$ cat config.mk
export PLATFORM = asap7
export DESIGN_NAME = bit_serializer
export DESIGN_NICKNAME = d
export VERILOG_FILES = /design/src/rtl/bit_serializer.sv
export SDC_FILE = /design/constraint.sdc
export NUM_CORES = 1
export LEC_CHECK = 0
export BUFFER_PORTS_ARGS = -buffer_cell BUFx2_ASAP7_75t_R
export CORE_MARGIN = 0.5
export CORE_UTILIZATION = 55
export CORNER = BC
export DETAILED_ROUTE_END_ITERATION = 8
export PLACE_DENSITY = 0.89
export SYNTH_ARGS = -nofsm -noshare
export SYNTH_HDL_FRONTEND = slang
export SYNTH_SLANG_ARGS = --single-unit
$ cat constraint.sdc
# times in ps, capacitances in fF
create_clock -name clk -period 310 [get_ports clk]
set_input_delay 31 -clock clk [delete_from_list [all_inputs] [get_ports clk]]
set_output_delay 31 -clock clk [all_outputs]
set_load 0.5 [all_outputs]
$ cat src/rtl/bit_serializer.sv
// Parallel-to-serial feeder for the sequence detector: valid/ready word intake, registered 1-bit x output.
// Optional trailing even-parity bit per word when SERIALIZER_PARITY_EN is defined.
//
// state   | meaning
// --------+----------------------------------------------------------
// S_IDLE  | waiting for a word, x held at IDLE_LEVEL, in_ready high
// S_SHIFT | driving data (and parity) bits, x_valid high
// S_GAP   | inter-word idle cycles, x at IDLE_LEVEL, in_ready low
module bit_serializer #(
   parameter int   WIDTH      = 8,
   parameter int   MSB_FIRST  = 1,
   parameter int   GAP        = 0,
   parameter logic IDLE_LEVEL = 1'b0
) (
   input  logic             clk,
   input  logic             reset,
   input  logic [WIDTH-1:0] in_data,
   input  logic             in_valid,
   output logic             in_ready,
   output logic             x,
   output logic             x_valid,
   output logic             busy,
   output logic             word_done
);

   localparam int CW = $clog2(WIDTH + 1);
`ifdef SERIALIZER_PARITY_EN
   localparam bit PAR_EN = 1'b1;
   localparam int LAST   = WIDTH;
`else
   localparam bit PAR_EN = 1'b0;
   localparam int LAST   = WIDTH - 1;
`endif
   localparam logic [CW-1:0] LAST_C    = CW'(LAST);
   localparam logic [CW-1:0] LAST_DATA = CW'(WIDTH - 1);
   localparam logic [3:0]    GAP_LOAD  = 4'((GAP > 0) ? GAP - 1 : 0);

   typedef enum logic [1:0] {S_IDLE, S_SHIFT, S_GAP} state_t;

   state_t           state_q, state_d;
   logic [WIDTH-1:0] sreg_q, sreg_d;
   logic [CW-1:0]    cnt_q, cnt_d;
   logic [3:0]       gap_q, gap_d;
   logic             x_q, x_d;
   logic             par_q, par_d;
   logic             rdy_en_q;
   logic             last_bit;
   logic             accept;
   logic             head_bit;
   logic             load_bit;

   // The next bit to send always sits at the leading end of sreg_q.
   function automatic logic [WIDTH-1:0] shift_w(input logic [WIDTH-1:0] v);
      return (MSB_FIRST != 0) ? (v << 1) : (v >> 1);
   endfunction

   assign head_bit = (MSB_FIRST != 0) ? sreg_q[WIDTH-1] : sreg_q[0];
   assign load_bit = (MSB_FIRST != 0) ? in_data[WIDTH-1] : in_data[0];

   assign last_bit  = (state_q == S_SHIFT) && (cnt_q == LAST_C);
   assign in_ready  = rdy_en_q && ((state_q == S_IDLE) || ((GAP == 0) && last_bit));
   assign accept    = in_valid && in_ready;
   assign x         = x_q;
   assign x_valid   = (state_q == S_SHIFT);
   assign busy      = (state_q != S_IDLE);
   assign word_done = last_bit;

   always_comb begin
      state_d = state_q;
      sreg_d  = sreg_q;
      cnt_d   = cnt_q;
      gap_d   = gap_q;
      par_d   = par_q;
      x_d     = IDLE_LEVEL;
      if (accept) begin
         state_d = S_SHIFT;
         sreg_d  = shift_w(in_data);
         cnt_d   = '0;
         par_d   = ^in_data;
         x_d     = load_bit;
      end else begin
         case (state_q)
            S_SHIFT: begin
               if (last_bit) begin
                  if (GAP > 0) begin
                     state_d = S_GAP;
                     gap_d   = GAP_LOAD;
                  end else begin
                     state_d = S_IDLE;
                  end
               end else begin
                  cnt_d = cnt_q + 1'b1;
                  if (PAR_EN && (cnt_q == LAST_DATA)) begin
                     x_d = par_q;
                  end else begin
                     x_d    = head_bit;
                     sreg_d = shift_w(sreg_q);
                  end
               end
            end
            S_GAP: begin
               if (gap_q == 4'd0) state_d = S_IDLE;
               else               gap_d   = gap_q - 4'd1;
            end
            default: ;
         endcase
      end
   end

   always_ff @(posedge clk or negedge reset) begin
      if (!reset) begin
         state_q  <= S_IDLE;
         sreg_q   <= '0;
         cnt_q    <= '0;
         gap_q    <= '0;
         x_q      <= IDLE_LEVEL;
         par_q    <= 1'b0;
         rdy_en_q <= 1'b0;
      end else begin
         state_q  <= state_d;
         sreg_q   <= sreg_d;
         cnt_q    <= cnt_d;
         gap_q    <= gap_d;
         x_q      <= x_d;
         par_q    <= par_d;
         rdy_en_q <= 1'b1;
      end
   end

endmodule

## After elaboration in Yosys (flattened, before gate mapping)

Cells that the tools add are included.

- Register bits after elaboration: 20
- Bits of input ports: 11
- Output and inout port bits: 5
- Word-level logic and storage cells: 41

- Add/sub/neg operators: 2
- Eq/ne operators: 6
- Mux-type cells: 13
- Bitwise logic cells: 2
- Reductions and logical operators: 12

Operators by type and width:

| cell | number |
|---|---|
| $mux 8 | 3 |
| $mux 4 | 3 |
| $mux 2 | 3 |
| $reduce_and 3->1 | 2 |
| $add 4x1->4 const B | 1 |
| $eq 4x3->1 const B | 1 |
| $logic_not 4->1 | 1 |
| $pmux 2 s2 | 1 |
| $reduce_bool 2->1 | 2 |
| $sub 4x1->4 const B | 1 |
| $logic_and 1x1->1 | 3 |
| $mux 1 | 3 |
| $ne 3x1->1 const B | 1 |
| $ne 3x3->1 const B | 1 |
| $reduce_bool 3->1 | 1 |
| $eq 2x1->1 const B | 1 |
| $eq 2x2->1 const B | 1 |
| $logic_not 2->1 | 1 |
| $ne 2x1->1 const B | 1 |
| $not 1->1 | 2 |
| $reduce_and 2->1 | 1 |
| $logic_or 1x1->1 | 1 |

## Logic depth before layout (Yosys ltp)

Gate-level depths: netlist of the first run.

- Depth after elaboration: 7
- Depth in mapped cells: 5
- Mapped depth without buffers: 4

## Worst setup path before layout of the first run

OpenSTA, ideal clock, no wires.

- Kind: register to register
- Start: register cnt_q[0]
- End: register cnt_q[0]
- Library setup time: 14.8 ps
- Arrival: 144.6 ps
- Required time: 295.2 ps
- Slack: 150.6 ps
- Cell stages (with the launch flop): 5
- Path buffers: 0
- Period minus slack after synthesis: 159.4 ps
- Path through: DFFASRHQNx1 OR2x2 OA31x2 OR2x2 OA211x2

- Cells in the longest elaborated chain, start to end: 7
- Elaborated cells between the ends (all ways): 12
- Classes of those cells: 1 x add/sub; 2 x eq/ne; 3 x mux; 6 x reduce/logical

RTL lines:

| item | RTL line | text |
|---|---|---|
| start, declared | 42 | `logic [CW-1:0] cnt_q, cnt_d;` |
| start signal, assigned | 122 | `cnt_q <= cnt_d;` |
| parallel branches: the longest is 7 deep, another holds $add 4x1->4 | n/a |  |

Parallel ways; which one is timed is not known. The select of a mux whose other input is x is not followed.
A chain may end at the register's enable or synchronous reset.

## Worst setup path after layout of the first run

- Start: register state_q[0]
- End: output in_ready

- Cells in the longest elaborated chain, start to end: 4
- Elaborated cells between the ends (all ways): 5
- Classes of those cells: 1 x eq/ne; 4 x reduce/logical

RTL lines:

| item | RTL line | text |
|---|---|---|
| start, declared | 40 | `state_t state_q, state_d;` |
| start signal, assigned | 120 | `state_q <= state_d;` |
| $eq 2x1->1 | 60 | `assign last_bit = (state_q == S_SHIFT) && (cnt_q == LAST_C);` |
| $logic_and 1x1->1 | 60 |  |
| $logic_or 1x1->1 (*) | 61 | `assign in_ready = rdy_en_q && ((state_q == S_IDLE) \|\| ((GAP == 0) && last_bit));` |
| $logic_and 1x1->1 (*) | 61 |  |
| end, declared | 19 | `output logic in_ready,` |

Mark *: on every way between the ends. The rest lies on a longest branch, timed or not.

==> out/metrics.cfg, run 1 <==
[finish]
final_common_cell=BUFx2
layout_common_cells=BUFx2, TIEHIx1, DFFASRHQNx1, INVx1, AO21x1
drive_above_1_share_pct=36.2
diodes=0
final_core_util_pct=71.3
area_growth_pct=23.3
final_nets=117

[setup_path]
crit_buf_inv=1
r2r_cells=4
cp-start-kind=flop
cp.arrival_ps=173
crit_end=in_ready
max_stage_delay_ps=67
critPathSlowestCell=DFFASRHQNx1
end_kind=output port
worstReg2RegEnd=cnt_q[0]
crit_fanout=12
path_depth=3
r2r-start=cnt_q[0]
rrSetupSlack_ps=141
crit_family=flip-flops
crit_start=state_q[0]
crit_chain=AO31x2 -> AND2x2 -> BUFx2
crit_type=reg -> out
required_ps=279

[floorplanning]
ios=16
die_w_um=5.49
start_util_pct=57.8
num_rows=16
fp.dieArea_um2=30.1
core_um2=19.1
die_y_um=5.49

[detailed_routing]
m2_length_um=63
drc=0
wl_m3_um=91
drt-initial-drc-count=4
wl_per_cell_um=1.31
wl_um=180
routed_via_density=5.58
m4_length_um=17
dr.pass1.iters=2
postRouteAntennaNets=0
vias=765

[grt]
track_usage_pct=8.67
grt_max_degree=15
grt_pass1_wl_um=308
gr-total-overflow=0
grt_pass1_vias=764

[sta]
tightest_slew_ps=69.5
slew_headroom_pct=78.3
hold_ws_ps=1.55
finalCritPeriodShare_pct=65.7
min_period_ps=204
setup_viol=0
rsz0062_at_grt=false
slew_viol_final=0
fin_ws_ps=106
finalSetupTns_ps=0
fin_skew_ps=1.79
max_freq_mhz=4910
hold_violations=0

[power_and_ir_drop]
power.density_nw_per_um2=26100
vdd_drop_max_mv=7.36
p_total_uw=357
leakage_nw=5.96

[logic_synthesis]
synth.avg_cell_area_um2=0.144
yosysUniqueCellTypes=23
synthesis.instances=77
seq_area_frac_synth_pct=48.0
synth_warnings=1
synth.ff_latch_count=14
syn-cell-area_um2=11.1

[flow_run]
maxCapViolCount=0

[cts]
post_cts_resize_count=0
cts_root_buffer=BUFx2
numCtsBuffers=3
clockBufferDepth=2
cts.sinks=14
htree_num_levels=1
clk_pin_slew_ps=18
cts_setup_buffers=0
cts_hold_buf=0
clk_latency_ps=31
cts_tree=built

[place]
place_congestion=0.477
hpwl_um=131
pre_cts_slack_ps=143
io_buffers=15

[status]
status=completed

[worst_hold_path]
hold_path_class=in -> async

==> layout make-up <==
cell class | count | area [um2]
Multi-Input combinational cell | 42 | 4.55
Timing Repair Buffer | 15 | 1.09
Clock buffer | 4 | 0.394
Fill cell | 115 | 5.48
Tie cell | 15 | 0.656
Inverter | 15 | 0.714
Tap cell | 32 | 0.933
Sequential cell | 14 | 5.31
==> synthesized netlist by cell type <==
master       instances  share of area (%)
BUFx2                3                2.0
BUFx6f               1                1.3
INVx4                1               0.79
AOI21x1              6                6.3
BUFx3                1               0.79
XNOR2x2              1                1.4
OA211x2              8                8.4
AND2x2               2                1.6
AND3x1               2                1.6
AO31x2               1                2.1
AO32x1               1                1.1
AND4x1               1               0.92
NAND2x1              4                3.2
OR4x2                1                1.1
TIEHIx1              1               0.40
DFFASRHQNx1         14                 48
OR3x4                1                1.2
OA31x2               1                2.0
AO21x1              10                7.9
OR2x2                2                1.6
INVx2                1               0.53
NOR2x1               1               0.79
INVx1               13                5.1
==> metal layers <==
| metal | GRT usage, % | part of all wire [%] | up-vias |
|---|---|---|---|
| M1 | - | - | 296 |
| M5 | 3.70 | 3.9 | 0 |
| M2 | 18.6 | 35 | 409 |
| M6 | 0 | 0 | 0 |
| M3 | 18.1 | 51 | 48 |
| M4 | 2.38 | 9.4 | 12 |
| M7 | 0 | 0 | - |
==> stage by stage <==
stage,cells,cell area [um2]
floorplan,91,11.7
global placement,133,13.3
detailed placement,133,13.3
CTS,137,13.6
global route,137,13.6
finish,137,13.6
==> power by group <==
part | leakage [nW] | switching (mW) | internal, mW
sequential | 1.62 | 0.0324 | 0.109
clock | 0.283 | 0.0217 | 0.0275
combinational | 4.05 | 0.0728 | 0.0936
total | 5.96 | 0.127 | 0.230
==> worst min-delay path by stage <==
stage,depth (start not counted),slack (ps),to,from
2_1_floorplan,0,14,cnt_q[0],reset
3_3_place_gp,1,36,sreg_q[1],reset
3_5_place_dp,1,36,sreg_q[1],reset
4_1_cts,1,2,sreg_q[2],reset
5_1_grt,1,0.9,sreg_q[2],reset
6_report,1,2,state_q[0],reset
==> worst reg2reg max path, delay by kind of cell (launching register included) <==
family             cells  stage delay (ps)
AOI/OAI and AO/OA      2               52
DFF                    1               56
and+or+nand+nor        2               49
==> cell families (layout without fill, tap and decap cells) <==
kind of cell | Yosys count | in the layout | synth area share (%)
compound gates | 27 | 27 | 27.8
flops | 14 | 14 | 48.0
xor+xnor | 1 | 1 | 1.45
simple gates | 14 | 14 | 11.9
buf+inv | 20 | 34 | 10.5
other cells | 1 | 15 | 0.395
==> sequential cells by signal, indices dropped and copies added, names as in the netlist <==
register / cells
cnt_q: 4
x: 1
state_q: 1
rdy_en_q: 1
sreg_q: 7
Note: power is estimated with default switching activity, not from simulation.
==> run 2: changes to the inputs <==
--- a/config.mk
+++ b/config.mk
@@ -7,10 +7,10 @@
 export LEC_CHECK = 0
 export BUFFER_PORTS_ARGS = -buffer_cell BUFx2_ASAP7_75t_R
 export CORE_MARGIN = 0.5
-export CORE_UTILIZATION = 55
+export CORE_UTILIZATION = 49
 export CORNER = BC
 export DETAILED_ROUTE_END_ITERATION = 8
-export PLACE_DENSITY = 0.89
+export PLACE_DENSITY = 0.85
 export SYNTH_ARGS = -nofsm -noshare
 export SYNTH_HDL_FRONTEND = slang
 export SYNTH_SLANG_ARGS = --single-unit
==> constraint.sdc (replaced) <==
# times in ps, capacitances in fF
create_clock -name clk -period 186 [get_ports clk]
set_input_delay 18.6 -clock clk [delete_from_list [all_inputs] [get_ports clk]]
set_output_delay 18.6 -clock clk [all_outputs]
set_load 0.5 [all_outputs]
==> run 2 against run 1 <==
Net effect: the flow now finishes with violations (negative hold slack); utilization fell by 5.0 points; worst hold slack got worse by 2.0 ps; global-route usage fell by 1.5 points; register-to-register slack got worse by 110 ps; flip-flop and latch count did not move; largest power group unchanged; highest routed layer unchanged.
==> out/metrics.cfg, run 2 (synthesized netlist as in run 1, its figures left out) <==
[worst_hold_path]
hold_path_class=in -> async  ; unchanged

[grt]
grt_pass1_wl_um=297  ; was 308 um
grt_pass1_vias=752  ; was 764
gr-total-overflow=0  ; unchanged
grt_max_degree=15  ; unchanged
track_usage_pct=7.16  ; was 8.67%

[cts]
htree_num_levels=1  ; unchanged
numCtsBuffers=3  ; unchanged
clk_pin_slew_ps=19  ; was 18 ps
cts_tree=built  ; unchanged
clockBufferDepth=2  ; unchanged
cts_root_buffer=BUFx2  ; unchanged
cts.sinks=14  ; unchanged
clk_latency_ps=31  ; about the same

[sta]
hold_ws_ps=-0.440  ; was 1.55 ps
tightest_slew_ps=66.3  ; was 69.5 ps
finalSetupTns_ps=0  ; unchanged
finalCritPeriodShare_pct=97.1
setup_viol=0  ; unchanged
hold_violations=4  ; was 0
max_freq_mhz=5540
slew_headroom_pct=79.3  ; was 78.3%
min_period_ps=181
fin_ws_ps=5.48  ; was 106 ps
fin_skew_ps=2.07  ; was 1.79 ps
rsz0062_at_grt=false  ; unchanged
slew_viol_final=0  ; unchanged

[setup_path]
critPathSlowestCell=DFFASRHQNx1  ; unchanged
crit_buf_inv=1  ; unchanged
crit_type=reg -> out  ; unchanged
cp.arrival_ps=162  ; was 173 ps
required_ps=167  ; was 279 ps
rrSetupSlack_ps=30  ; was 141 ps
crit_fanout=12  ; unchanged
end_kind=output port  ; unchanged
cp-start-kind=flop  ; unchanged
crit_chain=NOR2x1 -> AO31x2 -> AND2x2 -> BUFx2  ; was AO31x2 -> AND2x2 -> BUFx2
max_stage_delay_ps=53  ; was 67 ps
crit_family=flip-flops  ; unchanged

[floorplanning]
ios=16  ; unchanged
fp.dieArea_um2=33.1  ; was 30.1 um2
die_w_um=5.75  ; was 5.49 um
core_um2=21.6  ; was 19.1 um2
num_rows=17  ; was 16
die_y_um=5.75  ; was 5.49 um
start_util_pct=51.3  ; was 57.8%

[finish]
diodes=0  ; unchanged
reg_top3=sreg_q x7, cnt_q x4  ; unchanged
seq_area_um2=5.31  ; unchanged
multiInputGateArea_um2=4.55  ; unchanged
largest_reg_flops=7  ; unchanged
fill_cells=122  ; was 115
final_common_cell=BUFx2  ; unchanged
final_nets=124  ; was 117
layout_common_cells=BUFx2, TIEHIx1, DFFASRHQNx1, INVx1, AO21x1  ; unchanged
largest-register=sreg_q  ; unchanged
stdcell_area_um2=14.3  ; was 13.6 um2
drive_above_1_share_pct=40.2  ; was 36.2%
area_growth_pct=29.3  ; was 23.3%

[place]
hpwl_um=133  ; was 131 um
pre_cts_slack_ps=28.1  ; was 143 ps
placed_cell_area_um2=13.5  ; was 13.3 um2
place_congestion=0.472  ; was 0.477
io_buffers=15  ; unchanged

[detailed_routing]
routed_via_density=5.32  ; was 5.58
vias=776  ; was 765
postRouteAntennaNets=0  ; unchanged
dr.pass1.iters=3  ; was 2
wl_um=172  ; was 180 um
wl_per_cell_um=1.18  ; was 1.31 um
drc=0  ; unchanged
drt-initial-drc-count=14  ; was 4

[flow_run]
maxCapViolCount=0  ; unchanged

[status]
violations=negative hold slack
status=finished, violations left  ; was completed

[power_and_ir_drop]
leakage_nw=6.44  ; was 5.96 nW
vdd_drop_max_mv=15.1  ; was 7.36 mV
power.density_nw_per_um2=44000  ; was 26100 nW/um2

run 2: changes by cell type in the layout (fill, tap and decap cells not counted), sizes merged:
cell | before | now
BUF | 19 | 26
run 2: routing by layer:
layer,routed length [um],GRT usage (%)
M2,62,14.8
M3,87,14.3
M4,13,2.53
M5,8,3.79
M6,0,0
M7,0,0
run 2: worst paths after layout:
path	from	cells past startpoint	endpoint
max in group asynchronous	reset	2	sreg_q[3]
hold reg to reg	sreg_q[2]	1	sreg_q[3]
setup / recovery	cnt_q[1]	4	in_ready
min in group clk	in_data[0]	2	sreg_q[1]
hold / removal	reset	2	x
setup reg to reg	rdy_en_q	4	cnt_q[0]
run 2: cell type report:
cell class / instances / area share, %
tap: 34 / 6.93
multi-input combinational: 42 / 31.8
timing repair buffer: 22 / 11.8
inverter: 15 / 4.99
clock buffer: 4 / 2.75
sequential: 14 / 37.1
tie: 15 / 4.59
run 2: report_power, final:
part           internal (mW)  total, mW  switching (mW)
registers              0.181      0.219          0.0382
clock network         0.0458     0.0826          0.0368
logic                  0.185      0.327           0.143
run 2: timing repair:
| item | 4_1_cts | 5_1_grt |
|---|---|---|
| setup buffers | 3 | 1 |
| hold buffers | 1 | 0 |
| endpoints found under the setup margin | 1 | 2 |
| hold endpoints to repair | 14 | 0 |
| resized for setup | 0 | 0 |
run 2: worst reg2reg max path: stages (launching register included):
cell,delay (ps)
DFFASRHQNx1,44
INVx2,15
NAND2x1,38
OR2x2,25
OA211x2,21
run 2: per-stage QoR:
| stage | power [mW] | std cells | utilization [%] | hold slack, ps |
|---|---|---|---|---|
| after floorplan | 0.486 | 91 | - | 1.70 |
| after global placement | 0.521 | 137 | 62.5 | 22.8 |
| after detailed placement | 0.527 | 137 | 62.5 | 23.1 |
| after CTS | 0.623 | 145 | 65.9 | 0.976 |
| after global routing | 0.649 | 146 | 66.3 | 0.852 |
| final | 0.629 | 146 | 66.3 | -0.440 |
==> run 3: changes to the inputs <==
--- a/config.mk
+++ b/config.mk
@@ -5,6 +5,7 @@
 export SDC_FILE = /design/constraint.sdc
 export NUM_CORES = 1
 export LEC_CHECK = 0
+export ABC_AREA = 1
 export BUFFER_PORTS_ARGS = -buffer_cell BUFx2_ASAP7_75t_R
 export CORE_MARGIN = 0.5
 export CORE_UTILIZATION = 49
==> run 3 against run 2 <==
Net effect: the run now ends clean; worst setup slack improved by 5.4 ps; critical path depth rose by 3; synthesized cell count stayed put; design area increased by 5.1%; combinational power decreased by 2%; sequential share of layout area shrank 1.8 points; flip-flop and latch count stayed put; first-iteration DRC count down 50%; die area is the same; utilization up 3.4 points.
==> out/metrics.cfg, run 3 <==
[status]
status=completed  ; was finished, violations left

[sta]
finalSetupTns_ps=0  ; unchanged
slew_headroom_pct=83.1  ; was 79.3%
finalCritPeriodShare_pct=94.1  ; was 97.1%
rsz0062_at_grt=false  ; unchanged
fin_skew_ps=1.71  ; was 2.07 ps
tightest_slew_ps=54.1  ; was 66.3 ps
hold_violations=0  ; was 4
max_freq_mhz=5710  ; was 5540 MHz
min_period_ps=175  ; was 181 ps
setup_viol=0  ; unchanged
hold_ws_ps=0.754  ; was -0.440 ps
fin_ws_ps=10.9  ; was 5.48 ps
slew_viol_final=0  ; unchanged

[flow_run]
maxCapViolCount=0  ; unchanged

[logic_synthesis]
yosysTopAreaCellShare_pct=48.0  ; unchanged
syn-cell-area_um2=11.1  ; unchanged
synth.ff_latch_count=14  ; unchanged
synth.avg_cell_area_um2=0.144  ; unchanged
yosysUniqueCellTypes=20  ; was 23
ys.flop_type=DFFASRHQNx1  ; unchanged
yosysTopAreaCell=DFFASRHQNx1  ; unchanged
seq_area_frac_synth_pct=48.0  ; unchanged
synthesis.instances=77  ; unchanged
synth_common_cells=DFFASRHQNx1, INVx1, NAND2x1, AND2x2, AOI21x1  ; was DFFASRHQNx1, INVx1, AO21x1, OA211x2, AOI21x1
synthTopCellsByArea=DFFASRHQNx1, NAND2x1, AOI21x1, AND2x2, INVx1  ; was DFFASRHQNx1, OA211x2, AO21x1, AOI21x1, INVx1
ys_async_sr_fraction_pct=100  ; unchanged
synth_warnings=1  ; unchanged

[cts]
numCtsBuffers=3  ; unchanged
clk_pin_slew_ps=18  ; was 19 ps
cts.sinks=14  ; unchanged
htree_num_levels=1  ; unchanged
clk_latency_ps=31  ; about the same
cts_root_buffer=BUFx2  ; unchanged
cts_tree=built  ; unchanged
post_cts_resize_count=0  ; unchanged
clockBufferDepth=2  ; unchanged

[floorplanning]
start_util_pct=51.3  ; unchanged
die_y_um=5.75  ; unchanged
ios=16  ; unchanged
die_w_um=5.75  ; unchanged
fp.dieArea_um2=33.1  ; unchanged
core_um2=21.6  ; unchanged
num_rows=17  ; unchanged

[grt]
grt_max_degree=15  ; unchanged
grt_pass1_vias=710  ; was 752
grt_pass1_wl_um=292  ; was 297 um
gr-total-overflow=0  ; unchanged
track_usage_pct=7.05  ; was 7.16%

[setup_path]
critPathSlowestCell=DFFASRHQNx1  ; unchanged
crit_fanout=5  ; was 12
r2r_cells=7  ; was 4
required_ps=204  ; was 167 ps
cp-start-kind=flop  ; unchanged
cp.arrival_ps=193  ; was 162 ps
r2r-start=cnt_q[0]  ; was rdy_en_q
crit_family=flip-flops  ; unchanged
crit_buf_inv=2  ; was 1
crit_end=sreg_q[3]  ; was in_ready
crit_type=reg -> reg  ; was reg -> out
worstReg2RegEnd=sreg_q[3]  ; was cnt_q[0]
crit_start=cnt_q[0]  ; was cnt_q[1]
max_stage_delay_ps=56  ; was 53 ps
end_kind=flop  ; was output port
path_depth=7  ; was 4
rrSetupSlack_ps=11  ; was 30 ps
crit_chain=NOR2x2 -> AOI21x1 -> BUFx3 -> BUFx3 -> AND2x2 -> AOI21x1 -> NAND2x1  ; was NOR2x1 -> AO31x2 -> AND2x2 -> BUFx2

[detailed_routing]
drt-initial-drc-count=7  ; was 14
vias=726  ; was 776
routed_via_density=4.65  ; was 5.32
wl_um=163  ; was 172 um
postRouteAntennaNets=0  ; unchanged
wl_per_cell_um=1.04  ; was 1.18 um
dr.pass1.iters=2  ; was 3
drc=0  ; unchanged

[place]
io_buffers=15  ; unchanged
place_congestion=0.492  ; was 0.472
pre_cts_slack_ps=6.64  ; was 28.1 ps
hpwl_um=125  ; was 133 um

[finish]
fill_cells=120  ; was 122
final_core_util_pct=69.7  ; was 66.3%
largest_reg_flops=7  ; unchanged
diodes=0  ; unchanged
area_growth_pct=35.8  ; was 29.3%
layout_common_cells=BUFx2, TIEHIx1, INVx1, NAND2x1, DFFASRHQNx1  ; was BUFx2, TIEHIx1, DFFASRHQNx1, INVx1, AO21x1
reg_top3=sreg_q x7, cnt_q x4  ; unchanged
final_nets=134  ; was 124
final_common_cell=BUFx2  ; unchanged
largest-register=sreg_q  ; unchanged
drive_above_1_share_pct=39.3  ; was 40.2%

[worst_hold_path]
hold_path_class=in -> async  ; unchanged

[power_and_ir_drop]
power_frac_clock_pct=13.8  ; was 13.1%
combPwrFrac_pct=53.7  ; was 52.0%
switchingPower_uw=236  ; was 218 uW
internal_power_uw=359  ; was 411 uW
vdd_drop_max_mv=12.8  ; was 15.1 mV
netSwitchingFraction_pct=39.7  ; was 34.6%
leakage_nw=7.03  ; was 6.44 nW
power_frac_seq_pct=32.4  ; was 34.8%
p_total_uw=595  ; was 629 uW
power.density_nw_per_um2=39600  ; was 44000 nW/um2

==> run 3: how the worst min path moves through the flow <==
stage,from,endpoint
final,reset,sreg_q[7]
after CTS,reset,sreg_q[7]
after detailed placement,reset,sreg_q[7]
after global routing,reset,sreg_q[7]
after global placement,reset,sreg_q[7]
after floorplan,reset,cnt_q[0]
==> run 3: per-stage QoR <==
step / area (um2) / cells
global placement: 13.7 / 140
CTS: 15.0 / 156
detailed placement: 13.7 / 140
floorplan: 11.7 / 91
global route: 15.0 / 156
finish: 15.0 / 156
==> run 3: power by group through the flow <==
| stage | Combinational [mW] | Sequential (mW) | Clock, mW |
|---|---|---|---|
| after global routing | 0.337 | 0.195 | 0.0868 |
| after global placement | 0.284 | 0.194 | 0 |
| after detailed placement | 0.288 | 0.196 | 0 |
| final | 0.320 | 0.193 | 0.0822 |
| after floorplan | 0.239 | 0.192 | 0 |
| after CTS | 0.320 | 0.193 | 0.0836 |
==> run 3: per-layer routing <==
metal	up-vias	routed length, um	track usage, %
M1	304	-	-
M2	379	63	15.4
M3	33	82	13.7
M4	10	12	2.91
M5	0	5	2.87
M6	0	0	0
M7	-	0	0
==> run 3: layout make-up <==
class / count / area (um2) / area share [%]
inverters: 15 / 0.700 / 4.66
repair buffers: 30 / 2.27 / 15.1
tie cells: 15 / 0.656 / 4.36
well taps: 34 / 0.991 / 6.60
flip-flops and latches: 14 / 5.31 / 35.3
clock buffers: 4 / 0.394 / 2.62
multi-input cells: 44 / 4.71 / 31.3
==> run 3: kinds of logic (layout without fill, tap and decap cells) <==
logic type | count (synthesis) | after routing | synth area share [%]
compound gates | 13 | 13 | 14.4
buf+inv | 18 | 49 | 9.09
flops | 14 | 14 | 48.0
other cells | 1 | 15 | 0.395
simple gates | 31 | 31 | 28.2
==> run 3: what timing repair did <==
item                                    4_1_cts  5_1_grt
endpoints found under the setup margin        1        0
hold buffers                                  9        0
setup buffers                                 3        0
hold endpoints to repair                     22        0
